--- src/rtl/packet_to_mii_tx_pkg.sv ---
// Shared definitions for the packet-to-MII transmitter.
// Contents: transmit FSM state encoding, preamble/SFD byte values,
// CRC-32 polynomial and seed, and a bit-reversal helper used to derive
// the LSB-first (reflected) form of the polynomial.
package packet_to_mii_tx_pkg;

  typedef enum logic [2:0] {
    ST_IDLE,
    ST_PREAMBLE,
    ST_SFD,
    ST_DATA,
    ST_PAD,
    ST_FCS,
    ST_IFG
  } tx_state_t;

  localparam logic [7:0]  PREAMBLE_BYTE = 8'h55;
  localparam logic [7:0]  SFD_BYTE      = 8'hD5;
  localparam logic [31:0] CRC_POLY      = 32'h04C11DB7;
  localparam logic [31:0] CRC_INIT      = 32'hFFFF_FFFF;
  localparam int          PREAMBLE_LEN  = 7;
  localparam int          FCS_LEN       = 4;

  function automatic logic [31:0] reflect32(input logic [31:0] v);
    logic [31:0] r;
    for (int i = 0; i < 32; i++) r[i] = v[31-i];
    return r;
  endfunction

endpackage

--- src/rtl/crc32_d8.sv ---
// Byte-wide CRC-32 (Ethernet FCS) accumulator, LSB-first bit order.
// Ports:
//   clk   - rising-edge clock
//   rst_n - asynchronous active-low reset, loads the seed
//   init  - reload the seed (has priority over en)
//   en    - fold data into the running CRC this cycle
//   data  - byte to fold in
//   crc   - running (non-inverted) CRC register
module crc32_d8
  import packet_to_mii_tx_pkg::*;
(
  input  logic        clk,
  input  logic        rst_n,
  input  logic        init,
  input  logic        en,
  input  logic [7:0]  data,
  output logic [31:0] crc
);

  localparam logic [31:0] POLY_R = reflect32(CRC_POLY);

  function automatic logic [31:0] next_crc(input logic [31:0] c, input logic [7:0] d);
    logic [31:0] r;
    r = c ^ {24'h0, d};
    for (int i = 0; i < 8; i++) r = r[0] ? ((r >> 1) ^ POLY_R) : (r >> 1);
    return r;
  endfunction

  always_ff @(posedge clk or negedge rst_n) begin
    if (!rst_n)    crc <= CRC_INIT;
    else if (init) crc <= CRC_INIT;
    else if (en)   crc <= next_crc(crc, data);
  end

endmodule

--- src/rtl/packet_to_mii_tx.sv ---
// Reads packets from a packet memory and transmits them as MII-style frames:
// 7x preamble, SFD, payload, zero pad up to the minimum frame, 4-byte FCS,
// then an inter-frame gap.
// Ports:
//   iclk, i_rst_n      - clock, asynchronous active-low reset
//   ipkt_valid/len     - head-of-queue packet present / its length
//   opkt_pop           - one-cycle pulse consuming the head length entry
//   ord_en, ird_data   - memory read strobe / data (1-cycle read latency)
//   otx_en/otx_d/otx_er- transmit bus (otx_er tied low)
//   odrop              - pulse when a packet with illegal length is discarded
//   obusy              - high whenever the FSM is not idle
module packet_to_mii_tx
  import packet_to_mii_tx_pkg::*;
#(
  parameter int pDATA_WIDTH        = 8,
  parameter int pMAX_PACKET_LENGHT = 1536,
  parameter int pMIN_FRAME         = 60,
  parameter int pIFG               = 12,
  parameter int pLEN_WIDTH         = $clog2(pMAX_PACKET_LENGHT)
)(
  input  logic                   iclk,
  input  logic                   i_rst_n,
  input  logic                   ipkt_valid,
  input  logic [pLEN_WIDTH-1:0]  ipkt_len,
  output logic                   opkt_pop,
  output logic                   ord_en,
  input  logic [pDATA_WIDTH-1:0] ird_data,
  output logic                   otx_en,
  output logic [pDATA_WIDTH-1:0] otx_d,
  output logic                   otx_er,
  output logic                   odrop,
  output logic                   obusy
);

  localparam logic [pLEN_WIDTH-1:0] MAX_LEN  = pLEN_WIDTH'(pMAX_PACKET_LENGHT);
  localparam logic [pLEN_WIDTH-1:0] MIN_LEN  = pLEN_WIDTH'(pMIN_FRAME);
  localparam logic [pLEN_WIDTH-1:0] PRE_LAST = pLEN_WIDTH'(PREAMBLE_LEN - 1);
  localparam logic [pLEN_WIDTH-1:0] FCS_LAST = pLEN_WIDTH'(FCS_LEN - 1);
  // Outputs lag the state by one register stage, so the IDLE and PREAMBLE
  // cycles of the next frame already contribute one bus cycle of gap; the
  // IFG state itself therefore lasts pIFG-1 cycles.
  localparam logic [pLEN_WIDTH-1:0] IFG_LAST = pLEN_WIDTH'(pIFG - 2);

  tx_state_t             state;
  logic [pLEN_WIDTH-1:0] cnt;
  logic [pLEN_WIDTH-1:0] len_q;
  logic                  data_last;
  logic [31:0]           crc;
  logic [31:0]           fcs;
  logic [7:0]            fcs_byte;
  logic                  crc_init;
  logic                  crc_en;
  logic [7:0]            crc_d;

  assign data_last = (cnt == len_q - 1'b1);

  // Read one byte ahead of the bus: the SFD cycle fetches byte 0, and the
  // final DATA cycle issues no read, giving exactly len strobes.
  assign ord_en = (state == ST_SFD) || ((state == ST_DATA) && !data_last);
  assign obusy  = (state != ST_IDLE);
  assign otx_er = 1'b0;

  assign crc_init = (state == ST_IDLE);
  assign crc_en   = (state == ST_DATA) || (state == ST_PAD);
  assign crc_d    = (state == ST_DATA) ? ird_data[7:0] : 8'h00;

  crc32_d8 u_crc (
    .clk   (iclk),
    .rst_n (i_rst_n),
    .init  (crc_init),
    .en    (crc_en),
    .data  (crc_d),
    .crc   (crc)
  );

  always_comb begin
    fcs      = ~crc;
    fcs_byte = fcs[7:0];
    case (cnt[1:0])
      2'd0:    fcs_byte = fcs[7:0];
      2'd1:    fcs_byte = fcs[15:8];
      2'd2:    fcs_byte = fcs[23:16];
      default: fcs_byte = fcs[31:24];
    endcase
  end

  always_ff @(posedge iclk or negedge i_rst_n) begin
    if (!i_rst_n) begin
      state    <= ST_IDLE;
      cnt      <= '0;
      len_q    <= '0;
      otx_en   <= 1'b0;
      otx_d    <= '0;
      opkt_pop <= 1'b0;
      odrop    <= 1'b0;
    end else begin
      opkt_pop <= 1'b0;
      odrop    <= 1'b0;
      case (state)
        ST_IDLE: begin
          otx_en <= 1'b0;
          otx_d  <= '0;
          cnt    <= '0;
          // The memory sees our pop one cycle late, so ipkt_valid is stale
          // while opkt_pop is high; ignore it for that cycle.
          if (ipkt_valid && !opkt_pop) begin
            opkt_pop <= 1'b1;
            len_q    <= ipkt_len;
            if ((ipkt_len == '0) || (ipkt_len > MAX_LEN)) odrop <= 1'b1;
            else                                          state <= ST_PREAMBLE;
          end
        end
        ST_PREAMBLE: begin
          otx_en <= 1'b1;
          otx_d  <= pDATA_WIDTH'(PREAMBLE_BYTE);
          if (cnt == PRE_LAST) begin
            state <= ST_SFD;
            cnt   <= '0;
          end else begin
            cnt <= cnt + 1'b1;
          end
        end
        ST_SFD: begin
          otx_en <= 1'b1;
          otx_d  <= pDATA_WIDTH'(SFD_BYTE);
          state  <= ST_DATA;
          cnt    <= '0;
        end
        ST_DATA: begin
          otx_en <= 1'b1;
          otx_d  <= ird_data;
          if (data_last) begin
            if (len_q < MIN_LEN) begin
              // Keep counting through PAD so it ends at the minimum frame size.
              state <= ST_PAD;
              cnt   <= cnt + 1'b1;
            end else begin
              state <= ST_FCS;
              cnt   <= '0;
            end
          end else begin
            cnt <= cnt + 1'b1;
          end
        end
        ST_PAD: begin
          otx_en <= 1'b1;
          otx_d  <= '0;
          if (cnt == MIN_LEN - 1'b1) begin
            state <= ST_FCS;
            cnt   <= '0;
          end else begin
            cnt <= cnt + 1'b1;
          end
        end
        ST_FCS: begin
          otx_en <= 1'b1;
          otx_d  <= pDATA_WIDTH'(fcs_byte);
          if (cnt == FCS_LAST) begin
            state <= ST_IFG;
            cnt   <= '0;
          end else begin
            cnt <= cnt + 1'b1;
          end
        end
        ST_IFG: begin
          otx_en <= 1'b0;
          otx_d  <= '0;
          if (cnt == IFG_LAST) begin
            state <= ST_IDLE;
            cnt   <= '0;
          end else begin
            cnt <= cnt + 1'b1;
          end
        end
        default: begin
          state  <= ST_IDLE;
          otx_en <= 1'b0;
          otx_d  <= '0;
          cnt    <= '0;
        end
      endcase
    end
  end

endmodule

--- config.mk ---
export PLATFORM = ihp-sg13g2
export DESIGN_NAME = packet_to_mii_tx
export DESIGN_NICKNAME = d
export VERILOG_FILES = /design/src/rtl/packet_to_mii_tx_pkg.sv /design/src/rtl/crc32_d8.sv /design/src/rtl/packet_to_mii_tx.sv
export SDC_FILE = /design/constraint.sdc
export NUM_CORES = 1
export LEC_CHECK = 0
export ABC_AREA = 1
export BUFFER_PORTS_ARGS = -buffer_cell sg13g2_buf_2
export CORE_MARGIN = 18
export CORE_UTILIZATION = 54
export CTS_CLUSTER_SIZE = 5
export DETAILED_ROUTE_END_ITERATION = 10
export GPL_TIMING_DRIVEN = 0
export PLACE_DENSITY = 0.78
export RECOVER_POWER = 25
export SYNTH_ARGS = -nofsm -noshare
export SYNTH_HDL_FRONTEND = slang
export SYNTH_SLANG_ARGS = --single-unit
--- constraint.sdc ---
create_clock -name iclk -period 1.9 [get_ports iclk]
set_input_delay 0.475 -clock iclk [delete_from_list [all_inputs] [get_ports iclk]]
set_output_delay 0.475 -clock iclk [all_outputs]
set_load 0.03 [all_outputs]
# Word-level counts from Yosys, hierarchy flattened
# Cells that the tools add are included.
dict set report classes {
  n_addsub 2
  magnitude_cmp 2
  eq_ne 20
  n_mux 35
  bitwise 10
  n_reduce_logical 15
}
# cell count
set op_table {}
lappend op_table {{$mux W32} 10}
lappend op_table {{$not A13 Y14} 8}
lappend op_table {{$mux W11} 6}
lappend op_table {{$pmux W11 S5} 1}
lappend op_table {{$not A32 Y32} 1}
lappend op_table {{$pmux W8 S4} 1}
lappend op_table {{$xor A32 B8 Y32} 1}
lappend op_table {{$pmux W8 S3} 1}
lappend op_table {{$mux W3} 7}
lappend op_table {{$pmux W3 S7} 1}
lappend op_table {{$add A11 B1 Y11 const B} 1}
lappend op_table {{$eq A11 B11 Y1} 1}
lappend op_table {{$eq A11 B2 Y1 const B} 1}
lappend op_table {{$eq A11 B3 Y1 const B} 1}
lappend op_table {{$eq A11 B4 Y1 const B} 1}
lappend op_table {{$eq A11 B6 Y1 const B} 1}
lappend op_table {{$gt A11 B11 Y1 const B} 1}
lappend op_table {{$logic_not A11 Y1} 1}
lappend op_table {{$lt A11 B6 Y1 const B} 1}
lappend op_table {{$sub A11 B1 Y11 const B} 1}
lappend op_table {{$ne A2 B2 Y1 const B} 5}
lappend op_table {{$eq A3 B3 Y1 const B} 3}
lappend op_table {{$mux W8} 1}
lappend op_table {{$mux W1} 7}
lappend op_table {{15 further kinds} 21}
dict set report totals {
  ff_bits 68
  output_inout_bits 14
  word_cells 92
}

# Depth between registers and ports, before layout
# Gate-level depths: netlist of the first run.
dict set report logic_depth {
  depth_word 21
  depth_mapped 15
  mapped_depth_nobuf 15
}

# Modules after synthesis
# Synthesis of the first run repeated with hierarchy kept, for this count alone.
dict set report hier_totals {
  cells_unflattened 578
  area_unflattened_um2 7756.4
}
# mod instances cells_each area_per_inst_um2 seq_area_each_um2
set modules_own_cells {}
lappend modules_own_cells {packet_to_mii_tx 1 331 4185.8 1763.6}
lappend modules_own_cells {crc32_d8 1 247 3570.7 1567.6}

# Worst setup path before layout of the first run
# No wires, ideal clock.
dict set report synth_path {
  kind {register -> register}
  start {reg state[1]}
  end {reg u_crc.crc[20]}
  setup_time_ns 0.124
  arrival_time_ns 1.645
  required_time_ns 1.776
  slack_ns 0.131
  stages_incl_launch_ff 12
  n_path_buf 1
  cell_sequence {dfrbpq_1 buf_8 nand2_2 nor2_2 nand2_2 xnor2_1 xnor2_1 xnor2_1 xnor2_1 a21oi_1 o21ai_1 o21ai_1}
}
dict set report synth_via {
  elab_chain_cells 18
}
# element line
set synth_lines {}
lappend synth_lines {{start, declared} packet_to_mii_tx.sv:44} ;# tx_state_t state;
lappend synth_lines {{start signal, assigned} packet_to_mii_tx.sv:89} ;# state <= ST_IDLE;
lappend synth_lines {{start signal, assigned} packet_to_mii_tx.sv:110} ;# else state <= ST_PREAMBLE;
lappend synth_lines {{start signal, assigned} packet_to_mii_tx.sv:117} ;# state <= ST_SFD;
lappend synth_lines {{$eq A3 B2 Y1} {packet_to_mii_tx.sv:64, packet_to_mii_tx.sv:65}}
lappend synth_lines {{$mux W8} packet_to_mii_tx.sv:65} ;# assign crc_d = (state == ST_DATA) ? ird_data[7:0] : 8'h00;
lappend synth_lines {{$xor A32 B8 Y32} crc32_d8.sv:24} ;# r = c ^ {24'h0, d};
lappend synth_lines {{$mux W32} crc32_d8.sv:25} ;# for (int i = 0; i < 8; i++) r = r[0] ? ((r >> 1) ^ POLY_R) : (r >> 1);
lappend synth_lines {{$not A13 Y14 (no source line)} --}
lappend synth_lines {{$mux W32 (2 in series)} crc32_d8.sv:25}
lappend synth_lines {{$not A13 Y14 (no source line)} --}
lappend synth_lines {{$mux W32} crc32_d8.sv:25}
lappend synth_lines {{$not A13 Y14 (no source line)} --}
lappend synth_lines {{$mux W32 (2 in series)} crc32_d8.sv:25}
lappend synth_lines {{$not A13 Y14 (no source line)} --}
lappend synth_lines {{$mux W32} crc32_d8.sv:25}
lappend synth_lines {{$not A13 Y14 (no source line)} --}
lappend synth_lines {{$mux W32} crc32_d8.sv:25}
lappend synth_lines {{$mux W32} crc32_d8.sv:32} ;# else if (en) crc <= next_crc(crc, data);
lappend synth_lines {{$mux W32} crc32_d8.sv:31} ;# else if (init) crc <= CRC_INIT;
lappend synth_lines {{end signal, assigned} crc32_d8.sv:32}
lappend synth_lines {{end, declared} crc32_d8.sv:17} ;# output logic [31:0] crc
# Several ways; a longest one is shown, not always the timed one. The select of a mux whose other input is x is not followed.
# A chain may end at the register's enable or synchronous reset.

# Worst setup path in the final report of the first run
dict set report layout_path {
  start {reg len_q[0]}
  end {out ord_en}
}
dict set report layout_via {
  elab_chain_cells 5
}
# element line
set layout_lines {}
lappend layout_lines {{start, declared} packet_to_mii_tx.sv:46} ;# logic [pLEN_WIDTH-1:0] len_q;
lappend layout_lines {{start signal, assigned} packet_to_mii_tx.sv:108} ;# len_q <= ipkt_len;
lappend layout_lines {{$sub A11 B1 Y11} packet_to_mii_tx.sv:55} ;# assign data_last = (cnt == len_q - 1'b1);
lappend layout_lines {{$eq A11 B11 Y1} packet_to_mii_tx.sv:55}
lappend layout_lines {{$logic_not A1 Y1} packet_to_mii_tx.sv:59} ;# assign ord_en = (state == ST_SFD) || ((state == ST_DATA) && !data_last);
lappend layout_lines {{$logic_and A1 B1 Y1} packet_to_mii_tx.sv:59}
lappend layout_lines {{$logic_or A1 B1 Y1} packet_to_mii_tx.sv:59}
lappend layout_lines {{end, declared} packet_to_mii_tx.sv:26} ;# output logic ord_en,
# Every way passes these cells.

==> run_results.csv, run 1 <==
group,metric,value,unit
synth,syn_avg_cell_area,14.3,um2
clocking,cts_tree,"built",
floorplanning,die_area,23600,um2
timing,setup_ws,-0.291,ns
critical_path,cp_cell_sequence,"nor2_2 > buf_1 > buf_1 > nand2_1 > nand2_1 > nand3_1 > nand2_1 > nand2_1 > nor2_2 > nand3_1 > nor2_1 > nand3_1 > buf_1 > nand2_2 > nand2_2 > buf_8",
synth,ys.flop_type,"dfrbpq_1",
synth,synth.top_cell.area_share,44.6,%
finish,nNetsFinal,674,
placement,port_buffers,34,
clocking,cts-root-buf,"buf_4",
synth,syn_inst,521,
synth,synth.cell_area,7470,um2
critical_path,path_max_fanout,3,
critical_path,worstPathRequired,1.42,ns
outcome,status,"finished, violations left",
finish,final_layout_size_suffix_gt1_share,14.5,%
route,vias_per_cell,6.15,
synth,synth-seq-area-share,44.6,%
critical_path,rrSetupSlack,0,ns
critical_path,start_kind,"flip-flop",
placement,dp_hpwl,11.6,mm
run,maxCapViolations,0,
critical_path,cpPeakStageDelay,0.19,ns
timing,setup_violations,2,
global_route,antenna_found_initial,0,
global_route,grt_first_pass_wirelength,25.2,mm
route,vias,4069,
clocking,cts_buffer_depth,2,
floorplanning,ios,36,
floorplanning,row_count,30,
finish,synthToLayoutAreaGrowth,20.1,%
timing,fin_crit_sh,115,%
synth,ys_warn_count,1,
synth,post-synth-top-area-cell,"dfrbpq_1",
critical_path,r2r_cells,16,
synth,synth_nets,543,
outcome,violations,"max-fanout violations, negative setup slack",
critical_path,crit_buf_inv,4,
global_route,grt_pass1_vias,3953,
timing,hold_viol,0,
placement,routabilityCongestion,0.478,
timing,whs,0.314,ns
critical_path,rr_startpoint,"state[1]",
critical_path,r2r_end,"u_crc.crc[25]",
timing,rsz0062_at_grt,"yes",
synth,synth_area_leaders,"dfrbpq_1 45%, xnor2_1 11%, nand2_1 9.2%",
floorplanning,coreArea,13300,um2
hold_path,hp-class,"flip-flop to flip-flop",
hold_path,worstHoldStart,"len_q[8]",
global_route,grt_usage,9.40,%
hold_path,min_path_cells,2,
critical_path,critPathArrivalTime,1.72,ns
clocking,h-tree-depth,4,
synth,yosys_register_bits,68,
floorplanning,die_h,154,um
synth,synthDistinctLibCells,27,
global_route,grt_max_degree,17,
route,drcViolationCount,0,
timing,period_minus_slack,2.19,ns
timing,slew_headroom,80.3,%
global_route,grt-ovfl-total,0,
route,avgRoutedWirePerCell,24.5,um
critical_path,crit_type,"flip-flop to output pin",
critical_path,setup.worst_path.end_class,"output pin",
route,drt_iter0_drc,349,
timing,fin_skew,0.00662,ns
timing,fmax,0.456,GHz
hold_path,min_to,"len_q[8]",
critical_path,crit_family,"simple AND/OR/NAND/NOR gates",
finish,antenna_cells,0,
clocking,clock_latency,0.34,ns
timing,tightest_slew,0.494,ns
clocking,clk_pin_slew,0.04,ns
route,drt_pass1_iterations,5,
clocking,cts_buffers,17,
timing,final-max-slew-violation-count,0,
critical_path,crit_top_cell,"nand2_1",
floorplanning,die_w,154,um
floorplanning,nWellTaps,0,
floorplanning,start_util,56.2,%
route,routed_wl,16.2,mm
route,drtAntennaViolNets,0,
clocking,clock_sinks,68,
critical_path,crit_slowest_cell,"dfrbpq_2",
timing,fanout_violations,1,
placed cells by master (no fill, tap or decap), types with 3 or more instances in the layout:
| master | n |
|---|---|
| dfrbpq_1 | 66 |
| nand3_1 | 18 |
| o21ai_1 | 52 |
| a22oi_1 | 18 |
| nor2b_1 | 14 |
| a21oi_1 | 23 |
| xnor2_1 | 55 |
| buf_1 | 75 |
| buf_4 | 4 |
| nand2b_1 | 7 |
| nor3_1 | 10 |
| nor2_2 | 6 |
| inv_1 | 65 |
| and2_1 | 3 |
| inv_2 | 4 |
| buf_8 | 21 |
| nor2_1 | 39 |
| buf_2 | 45 |
| nand2_2 | 11 |
| nand4_1 | 5 |
| xor2_1 | 22 |
| nand2_1 | 87 |
flip-flops by register name, indices dropped and copies added, names as in the netlist:
| signal | cells |
|---|---|
| len_q | 11 |
| odrop | 1 |
| opkt_pop | 1 |
| cnt | 11 |
| u_crc.crc | 32 |
| state | 3 |
| otx_en | 1 |
| otx_d | 8 |
synthesized netlist by cell type, types with 7 or more instances:
cell type  number
nand3_1        18
nor3_1         11
inv_1          56
xor2_1         22
xnor2_1        55
nand2b_1        7
a21oi_1        23
o21ai_1        52
dfrbpq_1       68
nor2_1         44
nor2b_1        16
buf_1          13
a22oi_1        18
nand2_1        95
worst min-delay path, stage by stage, from the launching register on:
cell and delay, ns:
dfrbpq_1 0.19, nand2_1 0.04, o21ai_1 0.05
per-stage QoR:
step | setup slack [ns] | instance area [um2] | setup TNS [ns] | std cells | util [%]
after global placement | -0.327 | 7770 | -1.89 | 555 | 58.5
after floorplan | 0.131 | 7470 | 0 | 521 | -
after global routing | -0.424 | 8970 | -1.17 | 662 | 67.5
after detailed placement | -0.600 | 7960 | -7.50 | 580 | 59.9
after CTS | -0.234 | 8770 | -1.68 | 646 | 66.0
final | -0.291 | 8970 | -0.295 | 662 | 67.5
what timing repair did:
item	CTS	global route
pin swaps	22	30
setup buffers	37	25
gates resized for setup	21	19
endpoints found under the setup margin	31	36
hold buffers	0	0
hold endpoints to repair	0	0
layer usage:
metal / up-vias / GRT usage (%) / routed length, um
Metal1: 2000 / - / -
Metal2: 1832 / 24.1 / 7930
Metal3: 233 / 14.4 / 6830
Metal4: 4 / 0.331 / 1450
Metal5: - / 0 / 7
area by class of cell:
type	count	area, um2
tie	1	7.26
clock buffer	17	392
fill	642	4310
buffer	16	158
timing repair buffer	112	956
multi-input combinational	379	3740
sequential	68	3330
inverter	57	318
clock inverter	12	65.3
how the worst max path moves through the flow:
| stage | from | to | slack, ns | cells after the start |
|---|---|---|---|---|
| 4_1_cts | len_q[1] | ord_en | -0.23 | 12 |
| 6_report | len_q[0] | ord_en | -0.29 | 16 |
| 3_5_place_dp | state[1] | u_crc.crc[20] | -0.60 | 13 |
| 2_1_floorplan | state[1] | u_crc.crc[20] | 0.13 | 11 |
| 3_3_place_gp | state[1] | u_crc.crc[20] | -0.33 | 11 |
| 5_1_grt | len_q[1] | ord_en | -0.42 | 13 |
logic make-up (layout without fill, tap and decap cells):
kind of cell           count (synthesis)  in the layout  synth area share, %
AND/OR/NAND/NOR                      207            207                 22.2
buffers and inverters                 73            214                 6.08
AO/OA/AOI/OAI                         95             95                 12.1
XOR/XNOR                              77             77                 15.0
flip-flops                            68             68                 44.6
other                                  1              1               0.0972
Power of run 1 is not shown: default switching activity piles up to over one toggle a cycle in this logic, so the estimate is an artifact.
==> run 2: changes to the inputs <==
- CORE_UTILIZATION: 54 -> 61
- CTS_BUF_LIST: not set -> sg13g2_buf_4
- PLACE_DENSITY: 0.78 -> 0.83
- clock period: 1.9 -> 2.25 ns (I/O delays scaled with it)
==> run 2 against run 1 <==
Compared with the run above: the run ends with max-fanout violations unresolved; die area down 8.8%; via count fell by 1.6%; hold slack got worse by 0.0018 ns; cell count decreased by 3.2%; final area shrank 4.5%; sequential share of layout area is 1.7 points higher; routed wire length shrank 0.76%; global-route usage up 1.1 points; flip-flop and latch count stayed put; worst setup slack better by 0.32 ns; non-clock buffer count shrank 21.
==> run_results.csv, run 2 (same netlist as run 1, synthesis figures left out) <==
group,metric,value,unit
outcome,status,"finished, violations left",
outcome,violations,"max-fanout violations",
route,drtAntennaViolNets,0,
route,avgRoutedWirePerCell,25.1,um
timing,period_minus_slack,2.22,ns
timing,setup_violations,0,
floorplanning,die_w,147,um
clocking,clock_sinks,68,
clocking,ctsHoldBuffers,0,
finish,layout_common_cells,"92 x nand2_1, 67 x inv_1, 66 x dfrbpq_1, 58 x buf_1, 55 x xnor2_1",
timing,tightest_slew,0.463,ns
critical_path,critPathArrivalTime,1.66,ns
global_route,antenna_found_initial,0,
critical_path,crit_type,"flip-flop to output pin",
clocking,clock_latency,0.29,ns
floorplanning,start_util,62.0,%
clocking,cts-root-buf,"buf_4",
placement,place_ws,-0.299,ns
placement,port_buffers,34,
finish,largest_reg_flops,32,
critical_path,start_kind,"flip-flop",
clocking,h-tree-depth,4,
run,maxCapViolations,0,
timing,hold_viol,0,
critical_path,path_max_fanout,4,
clocking,clk_pin_slew,0.04,ns
placement,dp_hpwl,11.6,mm
clocking,cts_buffer_depth,2,
floorplanning,die_area,21500,um2
placement,routabilityCongestion,0.486,
critical_path,worstPathRequired,1.69,ns
timing,setup_ws,0.0317,ns
finish,final_layout_size_suffix_gt1_share,12.9,%
global_route,grt_pass1_vias,3847,
timing,slew_headroom,81.5,%
critical_path,setup.worst_path.end_class,"output pin",
timing,fin_skew,0.0113,ns
global_route,grt-ovfl-total,0,
global_route,grt_first_pass_wirelength,25.0,mm
finish,reg_top3,"u_crc.crc (32), cnt (11), len_q (11)",
timing,fin_crit_sh,98.6,%
hold_path,hp-class,"flip-flop to flip-flop",
clocking,cts_buffers,17,
floorplanning,die_h,147,um
route,drt_iter0_drc,354,
route,vias,4003,
timing,fanout_violations,1,
finish,regMostFlops,"u_crc.crc",
timing,rsz0062_at_grt,"yes",
route,vias_per_cell,6.24,
route,drcViolationCount,0,
finish,mostFrequentLayoutCell,"nand2_1",
route,routed_wl,16.1,mm
floorplanning,coreArea,12000,um2
timing,final-max-slew-violation-count,0,
clocking,cts_tree,"built",
finish,antenna_cells,0,
floorplanning,nWellTaps,0,
route,drt_pass1_iterations,4,
finish,synthToLayoutAreaGrowth,14.7,%
global_route,grt_usage,10.5,%
floorplanning,row_count,29,
floorplanning,ios,36,
timing,fmax,0.451,GHz
global_route,grt_max_degree,17,
finish,nNetsFinal,653,
-- run 2: what timing repair did --
item / in CTS / in global routing
setup buffers: 25 / 13
gates resized for setup: 8 / 10
endpoints found under the setup margin: 15 / 32
pin swaps: 8 / 14
endpoints found under the hold margin: 0 / 0
-- run 2: critical path, stage by stage (launching register included) --
cell      delay (ns)
dfrbpq_2        0.20
nor2_2          0.09
nand3_1         0.16
buf_1           0.12
nand2_1         0.04
nand2_1         0.04
nand2_1         0.04
nand2_1         0.06
nor2_2          0.06
nand3_1         0.08
nor2_1          0.08
nand3_1         0.15
nand2_2         0.08
nand2_2         0.06
buf_4           0.10
-- run 2: area by class of cell --
| cell class | instances | area [um2] |
|---|---|---|
| Fill cell | 564 | 3480 |
| Clock buffer | 17 | 247 |
| Inverter | 57 | 314 |
| Tie cell | 1 | 7.26 |
| Clock inverter | 12 | 65.3 |
| Timing Repair Buffer | 92 | 755 |
| Buffer | 15 | 136 |
| Multi-Input combinational cell | 379 | 3710 |
| Sequential cell | 68 | 3330 |
-- run 2: worst paths after layout --
check	from	end	slack, ns	depth (start not counted)
max	len_q[1]	ord_en	0.03	14
min	len_q[8]	len_q[8]	0.31	2
max reg2reg	state[1]	u_crc.crc[14]	0.19	15
min reg2reg	len_q[8]	len_q[8]	0.31	2
max in group asynchronous	i_rst_n	cnt[1]	0.90	5
min in group asynchronous	i_rst_n	u_crc.crc[6]	0.73	3
-- run 2: per-stage QoR --
stage | util (%) | TNS [ns] | instance area (um2) | hold slack [ns] | std cells
6_report | 71.1 | 0 | 8570 | 0.312 | 641
3_5_place_dp | 66.1 | -1.35 | 7960 | 0.297 | 581
5_1_grt | 71.1 | -0.124 | 8570 | 0.338 | 641
4_1_cts | 70.4 | -0.0181 | 8490 | 0.309 | 635
3_3_place_gp | 64.5 | 0 | 7770 | 0.293 | 555
2_1_floorplan | - | 0 | 7470 | 0.278 | 521
-- run 2: per-layer routing --
layer,track usage (%),routed length [um]
Metal5,0,108
Metal4,0.845,1380
Metal3,15.7,6740
Metal2,26.9,7870
Power of run 2 is left out for the same reason.
==> run 3: changes to the inputs <==
- SETUP_SLACK_MARGIN: not set -> 0.2
==> run 3 against run 2 <==
Compared with the run above: highest routed layer unchanged; worst setup slack lost 0.12 ns; die area unchanged; clock-buffer cell count did not move; critical path type is now flip-flop to flip-flop; the flow finishes with violations (max-fanout violations, negative setup slack); sequential share of layout area fell by 0.78 points.
==> run_results.csv, run 3 (same netlist as run 1, synthesis figures left out) <==
group,metric,value,unit
outcome,status,"finished, violations left",
outcome,violations,"max-fanout violations, negative setup slack",
finish,synthToLayoutAreaGrowth,17.1,%
timing,setup_violations,9,
clocking,clock_sinks,68,
route,drcViolationCount,0,
finish,final_layout_size_suffix_gt1_share,14.5,%
critical_path,cpPeakStageDelay,0.20,ns
clocking,clock_latency,0.29,ns
timing,fin_setup_tns,-0.606,ns
critical_path,crit_top_cell,"buf_1",
global_route,grt-ovfl-total,0,
placement,dp_hpwl,11.6,mm
finish,largest_reg_flops,32,
finish,reg_top3,"u_crc.crc (32), cnt (11), len_q (11)",
critical_path,critPathArrivalTime,2.50,ns
critical_path,cp-endpoint,"cnt[7]",
timing,rsz0062_at_grt,"yes",
clocking,cts_buffers,17,
floorplanning,ios,36,
finish,final_cells,653,
timing,fin_crit_sh,104,%
clocking,clk_pin_slew,0.04,ns
critical_path,setup.worst_path.end_class,"flip-flop",
finish,nFillCells,541,
finish,layout_common_cells,"91 x nand2_1, 67 x inv_1, 66 x dfrbpq_1, 62 x buf_1, 55 x xnor2_1",
critical_path,rr_startpoint,"len_q[1]",
placement,port_buffers,34,
critical_path,crit_path_start,"len_q[1]",
critical_path,crit_slowest_cell,"dfrbpq_2",
route,drtAntennaViolNets,0,
critical_path,start_kind,"flip-flop",
route,vias_per_cell,6.28,
finish,mostFrequentLayoutCell,"nand2_1",
finish,nNetsFinal,665,
placement,dp.cells,581,
timing,tightest_slew,0.433,ns
timing,fanout_violations,1,
timing,setup_ws,-0.0876,ns
floorplanning,die_area,21500,um2
timing,hold_viol,0,
route,vias,4104,
finish,antenna_cells,0,
clocking,h-tree-depth,4,
route,drt_pass1_iterations,5,
global_route,grt_usage,10.7,%
critical_path,worstPathRequired,2.41,ns
critical_path,rrSetupSlack,-0.09,ns
hold_path,hp-class,"flip-flop to flip-flop",
run,maxCapViolations,0,
timing,slew_headroom,82.7,%
route,avgRoutedWirePerCell,25.2,um
route,drt_iter0_drc,360,
critical_path,r2r_cells,25,
finish,regMostFlops,"u_crc.crc",
finish,seq_area,3330,um2
clocking,cts_buffer_depth,2,
floorplanning,start_util,62.0,%
placement,routabilityCongestion,0.486,
finish,multi_input_area,3720,um2
finish,final_core_util,72.5,%
global_route,grt_pass1_vias,3902,
floorplanning,die_h,147,um
global_route,antenna_found_initial,0,
timing,period_minus_slack,2.34,ns
critical_path,r2r_end,"cnt[7]",
timing,fin_skew,0.0110,ns
global_route,grt_first_pass_wirelength,25.5,mm
global_route,grt_max_degree,17,
critical_path,path_max_fanout,5,
timing,fmax,0.428,GHz
clocking,cts-root-buf,"buf_4",
floorplanning,row_count,29,
floorplanning,die_w,147,um
critical_path,crit_type,"flip-flop to flip-flop",
floorplanning,coreArea,12000,um2
timing,whs,0.312,ns
route,routed_wl,16.5,mm
floorplanning,nWellTaps,0,
timing,final-max-slew-violation-count,0,
clocking,cts_tree,"built",
==> run 3: per-layer routing <==
layer / vias to the layer above / share of wire [%] / global-route usage [%] / routed length, um
Metal5: - / 0.47 / 0 / 78
Metal1: 1983 / - / - / -
Metal2: 1858 / 49 / 27.3 / 8040
Metal4: 8 / 9.2 / 1.10 / 1520
Metal3: 255 / 41 / 15.9 / 6830
==> run 3: cell type report <==
class	instances	share of cell area (%)
buffer	16	1.83
clock buffer	17	2.82
clock inverter	12	0.747
inverter	57	3.59
multi-input combinational	379	42.6
sequential	68	38.2
tie	1	0.0830
timing repair buffer	103	10.2
==> run 3: worst min-delay path by stage <==
stage,to,cells after the start,start
floorplan,len_q[8],2,len_q[8]
global placement,u_crc.crc[5],2,u_crc.crc[5]
detailed placement,len_q[8],2,len_q[8]
CTS,len_q[8],2,len_q[8]
global route,u_crc.crc[12],2,u_crc.crc[12]
finish,len_q[8],2,len_q[8]
==> run 3: worst max-delay path: cells and delay by family, from the launching register on <==
kind | cells | cell delay [ns]
flops | 1 | 0.20
buf+inv | 13 | 1.09
compound gates | 1 | 0.10
simple gates | 11 | 0.84
==> run 3: per-stage QoR <==
| stage | cell area, um2 | setup WS [ns] |
|---|---|---|
| finish | 8740 | -0.0876 |
| global route | 8740 | -0.302 |
| CTS | 8540 | 0.0303 |
| detailed placement | 7960 | -0.299 |
| global placement | 7770 | 0.0204 |
| floorplan | 7470 | 0.405 |
==> run 3: timing repair <==
item	in CTS	in global routing
pin swaps	10	18
setup endpoints to repair	24	36
gates resized for setup	13	23
hold buffers	0	0
setup buffers	30	13
gates cloned	0	0
endpoints found under the hold margin	0	0
Power of run 3 is left out for the same reason.
